File: src/rtl/fifo_rd_ctrl.sv
// Read-side pointer controller for an asynchronous FIFO.
// Synchronises the Gray write pointer and registers empty, almost-empty, count and underflow.
module fifo_rd_ctrl #(
  parameter int unsigned FIFO_DEPTH = 4,
  parameter int unsigned AE_LEVEL   = 1
) (
  input  logic                  R_CLK,
  input  logic                  R_RST,
  input  logic                  R_INC,
  input  logic [FIFO_DEPTH-1:0] W_PTR_G,
  output logic                  R_EMPTY,
  output logic                  R_ALMOST_EMPTY,
  output logic [FIFO_DEPTH-1:0] R_COUNT,
  output logic                  R_UNDERFLOW,
  output logic [FIFO_DEPTH-2:0] R_ADDR,
  output logic [FIFO_DEPTH-1:0] R_PTR
);

  localparam logic [FIFO_DEPTH-1:0] AeLevel = FIFO_DEPTH'(AE_LEVEL);

  logic [FIFO_DEPTH-1:0] rbin_q, rbin_d;
  logic [FIFO_DEPTH-1:0] rq1_q, rq2_q;
  logic [FIFO_DEPTH-1:0] r_ptr_q, r_ptr_d;
  logic [FIFO_DEPTH-2:0] r_addr_q, r_addr_d;
  logic [FIFO_DEPTH-1:0] r_count_q, r_count_d;
  logic                  r_empty_q, r_empty_d;
  logic                  r_almost_empty_q, r_almost_empty_d;
  logic                  r_underflow_q, r_underflow_d;
  logic                  rd_en;
  logic [FIFO_DEPTH-1:0] wbin;

  function automatic logic [FIFO_DEPTH-1:0] gray2bin(input logic [FIFO_DEPTH-1:0] g);
    logic [FIFO_DEPTH-1:0] b;
    b[FIFO_DEPTH-1] = g[FIFO_DEPTH-1];
    for (int i = FIFO_DEPTH - 2; i >= 0; i--) begin
      b[i] = b[i+1] ^ g[i];
    end
    return b;
  endfunction

  always_comb begin
    rd_en            = R_INC & ~r_empty_q;
    rbin_d           = rbin_q + {{(FIFO_DEPTH-1){1'b0}}, rd_en};
    r_ptr_d          = rbin_d ^ (rbin_d >> 1);
    r_addr_d         = rbin_d[FIFO_DEPTH-2:0];
    wbin             = gray2bin(rq2_q);
    // Flags use the post-pop pointer so a pop is visible with no extra lag.
    r_count_d        = wbin - rbin_d;
    r_empty_d        = (r_ptr_d == rq2_q);
    r_almost_empty_d = (r_count_d <= AeLevel);
    r_underflow_d    = R_INC & r_empty_q;
  end

  always_ff @(posedge R_CLK) begin
    if (R_RST) begin
      rbin_q           <= '0;
      rq1_q            <= '0;
      rq2_q            <= '0;
      r_ptr_q          <= '0;
      r_addr_q         <= '0;
      r_count_q        <= '0;
      r_empty_q        <= 1'b1;
      r_almost_empty_q <= 1'b1;
      r_underflow_q    <= 1'b0;
    end else begin
      rbin_q           <= rbin_d;
      rq1_q            <= W_PTR_G;
      rq2_q            <= rq1_q;
      r_ptr_q          <= r_ptr_d;
      r_addr_q         <= r_addr_d;
      r_count_q        <= r_count_d;
      r_empty_q        <= r_empty_d;
      r_almost_empty_q <= r_almost_empty_d;
      r_underflow_q    <= r_underflow_d;
    end
  end

  assign R_EMPTY        = r_empty_q;
  assign R_ALMOST_EMPTY = r_almost_empty_q;
  assign R_COUNT        = r_count_q;
  assign R_UNDERFLOW    = r_underflow_q;
  assign R_ADDR         = r_addr_q;
  assign R_PTR          = r_ptr_q;

endmodule

File: config.mk
export PLATFORM = ihp-sg13g2
export DESIGN_NAME = fifo_rd_ctrl
export DESIGN_NICKNAME = d
export VERILOG_FILES = /design/src/rtl/fifo_rd_ctrl.sv
export SDC_FILE = /design/constraint.sdc
export NUM_CORES = 1
export LEC_CHECK = 0
export BUFFER_PORTS_ARGS = -buffer_cell sg13g2_buf_4
export CAP_MARGIN = 40
export CORE_UTILIZATION = 37
export CTS_CLUSTER_DIAMETER = 40
export DETAILED_ROUTE_END_ITERATION = 8
export GPL_TIMING_DRIVEN = 0
export PLACE_DENSITY = 0.6
export RECOVER_POWER = 100
export SYNTH_ARGS = -nofsm -noshare
export SYNTH_HDL_FRONTEND = slang
export SYNTH_SLANG_ARGS = --single-unit
File: constraint.sdc
create_clock -name R_CLK -period 4.25 [get_ports R_CLK]
set_clock_uncertainty 0.15 [all_clocks]
set_input_delay 0.6375 -clock R_CLK [delete_from_list [all_inputs] [get_ports R_CLK]]
set_output_delay 0.6375 -clock R_CLK [all_outputs]
set_load 0.01 [all_outputs]
==> flow_metrics.env, run 1 <==
export IMPL_peakVddDrop_uv=1440
export IMPL_cts_made_buffers=5
export IMPL_synth_seq_cells=22
export IMPL_metal4_length_um=57
export IMPL_cts_tree="built"
export IMPL_ys_seq_area_share_pct=51.5
export IMPL_ff2ff_setup_slack_ns=2.08
export IMPL_setup_viol=0
export IMPL_io_pins=21
export IMPL_dpl_instance_area_mm2=0.00257
export IMPL_synth_cell_type_count=25
export IMPL_maxCapViolations=0
export IMPL_insertion_delay_ns=0.19
export IMPL_grtUsagemetal4_pct=0
export IMPL_syn_inst=118
export IMPL_crit_type="in -> reg"
export IMPL_busiest_layer="Metal2"
export IMPL_synth_area_leaders="dfrbpq_1 (51%), xnor2_1 (10%), nor2_1 (5.2%)"
export IMPL_rsz0062_at_grt="false"
export IMPL_final_cells=171
export IMPL_grt_usage_pct=4.39
export IMPL_fin_area_mm2=0.00262
export IMPL_die_w_um=110
export IMPL_grt_util_metal3_pct=6.33
export IMPL_layout_nets=178
export IMPL_fp_row_count=19
export IMPL_post_cts_setup_buffers=0
export IMPL_place_hpwl_um=2680
export IMPL_clkTransAtPathRegs_ns=0.05
export IMPL_route_detailed_drc=0
export IMPL_design_die_area_mm2=0.0121
export IMPL_finalWirelength_um=3410
export IMPL_gr_usage_metal2_pct=12.0
export IMPL_min_path_type="reg -> reg"
export IMPL_ant_nets=0
export IMPL_ctsResizeCount=0
export IMPL_power_w=0.000454
export IMPL_cp_required_ns=4.17
export IMPL_grt_pass1_wl_um=5690
export IMPL_drt_first_pass_iters=4
export IMPL_portBuffers=20
export IMPL_postCtsHoldBufs=0
export IMPL_die_y_um=110
export IMPL_tightestPinTransition_ns=0.339
export IMPL_slew_headroom_pct=86.5
export IMPL_overflow=0
export IMPL_p_leak_nw=183
export IMPL_finalHoldViolCount=0
export IMPL_numClockSinks=22
export IMPL_critPathMaxFanout=8
export IMPL_core_area_mm2=0.00538
export IMPL_wl_metal2_um=2010
export IMPL_grt_pass1_vias=911
export IMPL_drtIter0Drc=93
export IMPL_antenna_cells=0
export IMPL_nFillCells=326
export IMPL_fin_crit_sh_pct=59.2
export IMPL_finalCriticalPeriod_ns=2.52
export IMPL_status="finished, final reports clean"
export IMPL_fin_tns_setup_ns=0
export IMPL_yosys_area_top_type="dfrbpq_1"
export IMPL_timing_fmax_ghz=0.398
export IMPL_cp_data_arrival_time_ns=2.43
export IMPL_vias=861
export IMPL_wl_metal3_um=1340
export IMPL_tap_cells=0
export IMPL_cp_start_kind="input port"
export IMPL_routed_via_density=5.04
export IMPL_grt_start_max_net_pins=9
export IMPL_gp_congestion=0.454
export IMPL_power_density_mw_per_mm2=174
export IMPL_drv_fanout=0
export IMPL_antenna_found_initial=0
export IMPL_final_cell_mix="dfrbpq_1 (22), tiehi (22), xnor2_1 (15), nor2_1 (15)"
export IMPL_endpoint_kind="register"
export IMPL_h_tree_depth=2
export IMPL_drv_slew=0
export IMPL_dp_slack_ns=1.98
export IMPL_fin_ws_ns=1.73
export IMPL_cts_path_max_buffers=2
export IMPL_ys_warn_count=1
export IMPL_synthDominantCellAreaShare_pct=51.5
export IMPL_placed_cells=164
export IMPL_syn_area_per_cell_um2=17.7
export IMPL_area_delta_synth_final_pct=25.0
export IMPL_start_util_pct=38.9
export IMPL_synth_area_mm2=0.00209
export IMPL_wl_per_cell_um=19.9
export IMPL_drive_gt1_share_pct=5.85
export IMPL_cts_root_buf="buf_4"
## area by class of cell
type                       instances  area (µm²)  share of cell area (%)
sequential                        22        1080                    41.2
buffer                             5        45.4                    1.73
tie                               22         160                    6.10
inverter                           4        23.6                   0.902
multi-input combinational         86         929                    35.5
timing repair buffer              25         298                    11.4
clock buffer                       5        72.6                    2.77
clock inverter                     2        10.9                   0.416
## worst max-delay path, cell delays in order
cell           delay, ns
buf_1               0.07
nor2b_1             0.28
xnor2_1             0.24
dlygate4sd3_1       0.47
buf_1               0.17
or3_1               0.12
a21oi_1             0.03
a221oi_1            0.13
xnor2_1             0.15
nor2b_1             0.12
## flip-flops by register name (all words and copies together), names as in the netlist
signal and count:
R_COUNT 4, R_ALMOST_EMPTY 1, R_EMPTY 1, R_PTR 3, R_UNDERFLOW 1, rq2_q 4, rq1_q 4, rbin_q 4
## worst paths after layout
check,to,from,cells after the start
worst max-delay path,R_COUNT[3],R_INC,10
worst min-delay path,rq2_q[3],rq1_q[3],1
worst max register to register,R_COUNT[3],R_EMPTY,9
worst min register to register,rq2_q[3],rq1_q[3],1
## where the power goes
part / switching, W / internal, W
logic: 0.0000313 / 0.0000326
clock network: 0.0000451 / 0.0000447
registers: 0.00000424 / 0.000296
total: 0.0000807 / 0.000373
## cell families after synthesis
logic type                after synthesis  share of synthesized area, %
DFF                                    22                          51.5
and+or+nand+nor                        44                          18.2
muxes                                   5                          4.33
AOI/OAI and AO/OA                      16                          7.45
xor gates and xnor gates               21                          14.6
buffers and inverters                   9                          3.64
other                                   1                         0.347
## per-stage QoR
step           hold WS, ns  util, %
2_1_floorplan       0.0964        -
3_3_place_gp        0.0990     47.2
3_5_place_dp         0.102     47.8
4_1_cts              0.114     49.4
5_1_grt              0.124     48.7
6_report             0.111     48.7
## routing by layer
metal | part of all wire, % | up-vias
Metal1 | - | 490
Metal2 | 59 | 357
Metal3 | 39 | 14
Metal4 | 1.7 | 0
Metal5 | 0 | -
## cell usage after synthesis
master    count
mux2_1        5
and2_1        4
o21ai_1       7
xor2_1        6
xnor2_1      15
nand2_1       3
a22oi_1       3
nor2b_1      12
nor4_1        1
a221oi_1      1
nand4_1       1
nand3_1       2
inv_1         3
nor2b_2       1
or3_1         1
nor2_1       15
or2_1         1
dfrbpq_1     22
a21oi_1       5
tiehi         1
nand3b_1      1
buf_1         4
inv_2         1
buf_8         1
nor3_1        2
No activity file was read; power rests on OpenSTA's default activity.
==> run 2: changes to the inputs <==
clock period = 2.5 ns   (was 4.25 ns; I/O delays follow)
==> run 2 against run 1 <==
  * Sequential share of layout area fell by 0.11 points
  * Global-route usage is the same
  * Non-clock buffer count unchanged
  * Combinational power rose by 75%
  * Clock power increased by 70%
  * Routed wire length about the same
  * Flip-flop and latch count did not move
  * Setup slack got worse by 1.2 ns
  * Total power up 71%
  * Core utilization increased by 0.13 points
  * Largest cell class unchanged
==> flow_metrics.env, run 2 (synthesis results as in run 1) <==
export IMPL_cp_data_arrival_time_ns=1.89
export IMPL_drive_gt1_share_pct=6.43
export IMPL_ant_nets=0
export IMPL_setup_viol=0
export IMPL_layout_nets=178
export IMPL_grt_usage_pct=4.39
export IMPL_drv_slew=0
export IMPL_post_cts_setup_buffers=0
export IMPL_design_die_area_mm2=0.0121
export IMPL_gp_congestion=0.454
export IMPL_worstPathCellList="buf_1 > nor2b_1 > xnor2_1 > buf_8 > buf_1 > or3_1 > a21oi_1 > a221oi_1 > xnor2_1 > nor2b_1"
export IMPL_p_leak_nw=183
export IMPL_maxCapViolations=0
export IMPL_cpPeakStageDelay_ns=0.30
export IMPL_wl_per_cell_um=19.9
export IMPL_grt_start_max_net_pins=9
export IMPL_peakVddDrop_uv=2460
export IMPL_rsz0062_at_grt="false"
export IMPL_grt_pass1_wl_um=5690
export IMPL_power_density_mw_per_mm2=295
export IMPL_fin_crit_sh_pct=78.7
export IMPL_area_delta_synth_final_pct=25.3
export IMPL_tap_cells=0
export IMPL_endpoint_kind="register"
export IMPL_critPathTopFamily="simple AND/OR/NAND/NOR gates"
export IMPL_slew_headroom_pct=86.5
export IMPL_insertion_delay_ns=0.19
export IMPL_portBuffers=20
export IMPL_vias=861
export IMPL_io_pins=21
export IMPL_place_hpwl_um=2680
export IMPL_fin_tns_setup_ns=0
export IMPL_cts_path_max_buffers=2
export IMPL_cts_tree="built"
export IMPL_clkTransAtPathRegs_ns=0.05
export IMPL_fp_row_count=19
export IMPL_cts_root_buf="buf_4"
export IMPL_cp_required_ns=2.42
export IMPL_critPathMaxFanout=8
export IMPL_cp_start_kind="input port"
export IMPL_antenna_found_initial=0
export IMPL_cp_num_buf_inv=3
export IMPL_cts_made_buffers=5
export IMPL_tightestPinTransition_ns=0.339
export IMPL_final_cell_mix="dfrbpq_1 (22), tiehi (22), xnor2_1 (15), nor2_1 (15)"
export IMPL_crit_type="in -> reg"
export IMPL_finalHoldViolCount=0
export IMPL_ctsResizeCount=0
export IMPL_grt_pass1_vias=911
export IMPL_start_util_pct=38.9
export IMPL_finalWirelength_um=3410
export IMPL_crit_slowest_cell="xnor2_1"
export IMPL_numClockSinks=22
export IMPL_die_w_um=110
export IMPL_min_path_type="reg -> reg"
export IMPL_timing_fmax_ghz=0.509
export IMPL_h_tree_depth=2
export IMPL_routed_via_density=5.04
export IMPL_core_area_mm2=0.00538
export IMPL_drtIter0Drc=93
export IMPL_route_detailed_drc=0
export IMPL_finalCriticalPeriod_ns=1.97
export IMPL_power_w=0.000775
export IMPL_antenna_cells=0
export IMPL_nFillCells=325
export IMPL_drv_fanout=0
export IMPL_die_y_um=110
export IMPL_overflow=0
export IMPL_drt_first_pass_iters=4
export IMPL_postCtsHoldBufs=0
export IMPL_status="finished, final reports clean"
==> run 2: final cells by class <==
class | count | area, µm² | area share, %
buffer | 5 | 52.6 | 2.01
inverter | 4 | 23.6 | 0.899
clock buffer | 5 | 72.6 | 2.77
multi-input combinational | 86 | 929 | 35.4
tie | 22 | 160 | 6.09
timing repair buffer | 25 | 298 | 11.3
clock inverter | 2 | 10.9 | 0.415
sequential | 22 | 1080 | 41.1
==> run 2: path summary, 6_finish.rpt <==
kind	slack, ns	depth (start not counted)	start	to
setup / recovery	0.53	10	R_INC	R_COUNT[3]
hold / removal	0.11	1	rq1_q[3]	rq2_q[3]
setup reg to reg	0.62	9	R_EMPTY	R_COUNT[3]
hold reg to reg	0.11	1	rq1_q[3]	rq2_q[3]
==> run 2: power by group <==
group | switching [W] | internal (W)
registers | 0.00000720 | 0.000503
clock network | 0.0000767 | 0.0000761
logic | 0.0000539 | 0.0000578
==> run 2: metrics by stage <==
step | instances | hold WS [ns] | instance area (µm²) | utilization, % | setup WS, ns
after CTS | 171 | 0.114 | 2660 | 49.4 | 0.684
after detailed placement | 164 | 0.102 | 2570 | 47.8 | 0.497
after global routing | 171 | 0.124 | 2620 | 48.8 | 0.326
final | 171 | 0.111 | 2620 | 48.8 | 0.534
after floorplan | 139 | 0.0964 | 2250 | - | 0.919
after global placement | 159 | 0.0990 | 2540 | 47.2 | 0.640
==> run 2: routing by layer <==
layer / wire length, µm / global-route usage (%) / share of wire [%]
Metal2: 2000 / 12.0 / 59
Metal3: 1340 / 6.33 / 39
Metal4: 57 / 0 / 1.7
Metal5: 0 / 0 / 0
==> run 3: changes to the inputs <==
clock period = 2 ns   (was 2.5 ns; I/O delays follow)
==> run 3 against run 2 <==
  * Non-clock buffer count up 2
  * Die area unchanged
  * Hold slack worse by 0.010 ns
  * Critical path type is now reg -> reg
  * Register-to-register slack lost 0.42 ns
  * Core utilization rose by 0.47 points
  * Cell count rose by 1.2%
  * Cell area is 0.97% higher
  * Sequential share of layout area shrank 0.39 points
  * Largest cell class unchanged
==> flow_metrics.env, run 3 (synthesis results as in run 1) <==
export IMPL_nFillCells=325
export IMPL_rsz0062_at_grt="false"
export IMPL_h_tree_depth=2
export IMPL_slew_headroom_pct=86.5
export IMPL_ctsResizeCount=0
export IMPL_setup_viol=0
export IMPL_status="finished, final reports clean"
export IMPL_final_cell_mix="dfrbpq_1 (22), tiehi (22), xnor2_1 (15), nor2_1 (15), buf_1 (14)"
export IMPL_whs_ns=0.100
export IMPL_min_path_cells=2
export IMPL_wl_per_cell_um=19.8
export IMPL_post_cts_setup_buffers=0
export IMPL_clkTransAtPathRegs_ns=0.05
export IMPL_cts_tree="built"
export IMPL_antenna_found_initial=0
export IMPL_crit_type="reg -> reg"
export IMPL_area_delta_synth_final_pct=26.5
export IMPL_insertion_delay_ns=0.19
export IMPL_power_density_mw_per_mm2=366
export IMPL_cp_required_ns=1.92
export IMPL_drive_gt1_share_pct=7.51
export IMPL_finalHoldViolCount=0
export IMPL_die_y_um=110
export IMPL_cts_root_buf="buf_4"
export IMPL_peakVddDrop_uv=3090
export IMPL_cp_data_arrival_time_ns=1.72
export IMPL_grt_pass1_wl_um=5690
export IMPL_layout_nets=180
export IMPL_drtIter0Drc=99
export IMPL_tightestPinTransition_ns=0.338
export IMPL_routed_via_density=4.97
export IMPL_ant_nets=0
export IMPL_fp_row_count=19
export IMPL_drv_fanout=0
export IMPL_regToRegStartpoint="rbin_q[0]"
export IMPL_antenna_cells=0
export IMPL_start_util_pct=38.9
export IMPL_design_die_area_mm2=0.0121
export IMPL_min_path_type="in -> reg"
export IMPL_timing_fmax_ghz=0.556
export IMPL_reg2regPathDepth=8
export IMPL_min_from="W_PTR_G[1]"
export IMPL_place_hpwl_um=2680
export IMPL_portBuffers=20
export IMPL_cts_made_buffers=5
export IMPL_numClockSinks=22
export IMPL_endpoint_kind="register"
export IMPL_postCtsHoldBufs=0
export IMPL_timing_rr_end="R_COUNT[3]"
export IMPL_critPathMaxFanout=8
export IMPL_overflow=0
export IMPL_io_pins=21
export IMPL_p_leak_nw=181
export IMPL_maxCapViolations=0
export IMPL_cp_start_kind="register"
export IMPL_grt_start_max_net_pins=9
export IMPL_route_detailed_drc=0
export IMPL_die_w_um=110
export IMPL_finalCriticalPeriod_ns=1.80
export IMPL_vias=860
export IMPL_finalWirelength_um=3430
export IMPL_drt_first_pass_iters=4
export IMPL_drv_slew=0
export IMPL_min_to="rq1_q[1]"
export IMPL_utilization_pct=49.3
export IMPL_ff2ff_setup_slack_ns=0.20
export IMPL_fin_crit_sh_pct=90.0
export IMPL_cts_path_max_buffers=2
export IMPL_gp_congestion=0.454
export IMPL_core_area_mm2=0.00538
export IMPL_grt_pass1_vias=911
export IMPL_tap_cells=0
export IMPL_fin_tns_setup_ns=0
export IMPL_grt_usage_pct=4.39
==> run 3: cell types whose count changed in the layout (fill, tap and decap cells not counted) <==
cell and delta:
buf_4 +1, nor2b_2 +1, buf_1 +1, nor2b_1 -1
==> run 3: worst max path at each step <==
| stage | depth (start not counted) | start | to |
|---|---|---|---|
| after CTS | 8 | rbin_q[0] | R_COUNT[3] |
| final | 8 | rbin_q[0] | R_COUNT[3] |
| after detailed placement | 10 | R_INC | R_COUNT[3] |
| after global placement | 8 | R_INC | R_COUNT[3] |
| after global routing | 8 | rbin_q[0] | R_COUNT[3] |
| after floorplan | 7 | R_INC | R_COUNT[3] |
==> run 3: worst max-delay path: stages (launching register included) <==
cell      delay (ns)
dfrbpq_1        0.28
nand3b_1        0.18
buf_1           0.11
or2_1           0.13
xnor2_1         0.29
a21oi_1         0.14
a221oi_1        0.13
xnor2_1         0.15
nor2b_1         0.12
==> run 3: per-layer routing <==
metal | vias up | track usage [%] | wire, µm
Metal1 | 494 | - | -
Metal2 | 352 | 12.0 | 2030
Metal3 | 14 | 6.33 | 1340
Metal4 | 0 | 0 | 57
Metal5 | - | 0 | 0
==> run 3: where the power goes <==
group / total (W) / internal [W] / switching, W
registers: 0.000638 / 0.000629 / 0.00000921
logic: 0.000141 / 0.0000735 / 0.0000674
clock network: 0.000192 / 0.0000951 / 0.0000963
total: 0.000971 / 0.000798 / 0.000173
==> run 3: stage by stage <==
step	area (µm²)	instances	power [W]	setup WS [ns]
global placement	2540	159	0.000789	0.215
detailed placement	2570	164	0.000796	0.0723
finish	2650	173	0.000971	0.201
floorplan	2250	139	0.000740	0.494
global route	2650	173	0.00102	0.0266
CTS	2660	171	0.000991	0.200
==> run 3: area by class of cell <==
class / instances / area [µm²] / share of cell area, %
buffer: 5 / 52.6 / 1.99
tie: 22 / 160 / 6.03
timing repair buffer: 27 / 319 / 12.1
multi-input combinational: 86 / 933 / 35.2
sequential: 22 / 1080 / 40.7
clock buffer: 5 / 72.6 / 2.74
clock inverter: 2 / 10.9 / 0.411
inverter: 4 / 23.6 / 0.890
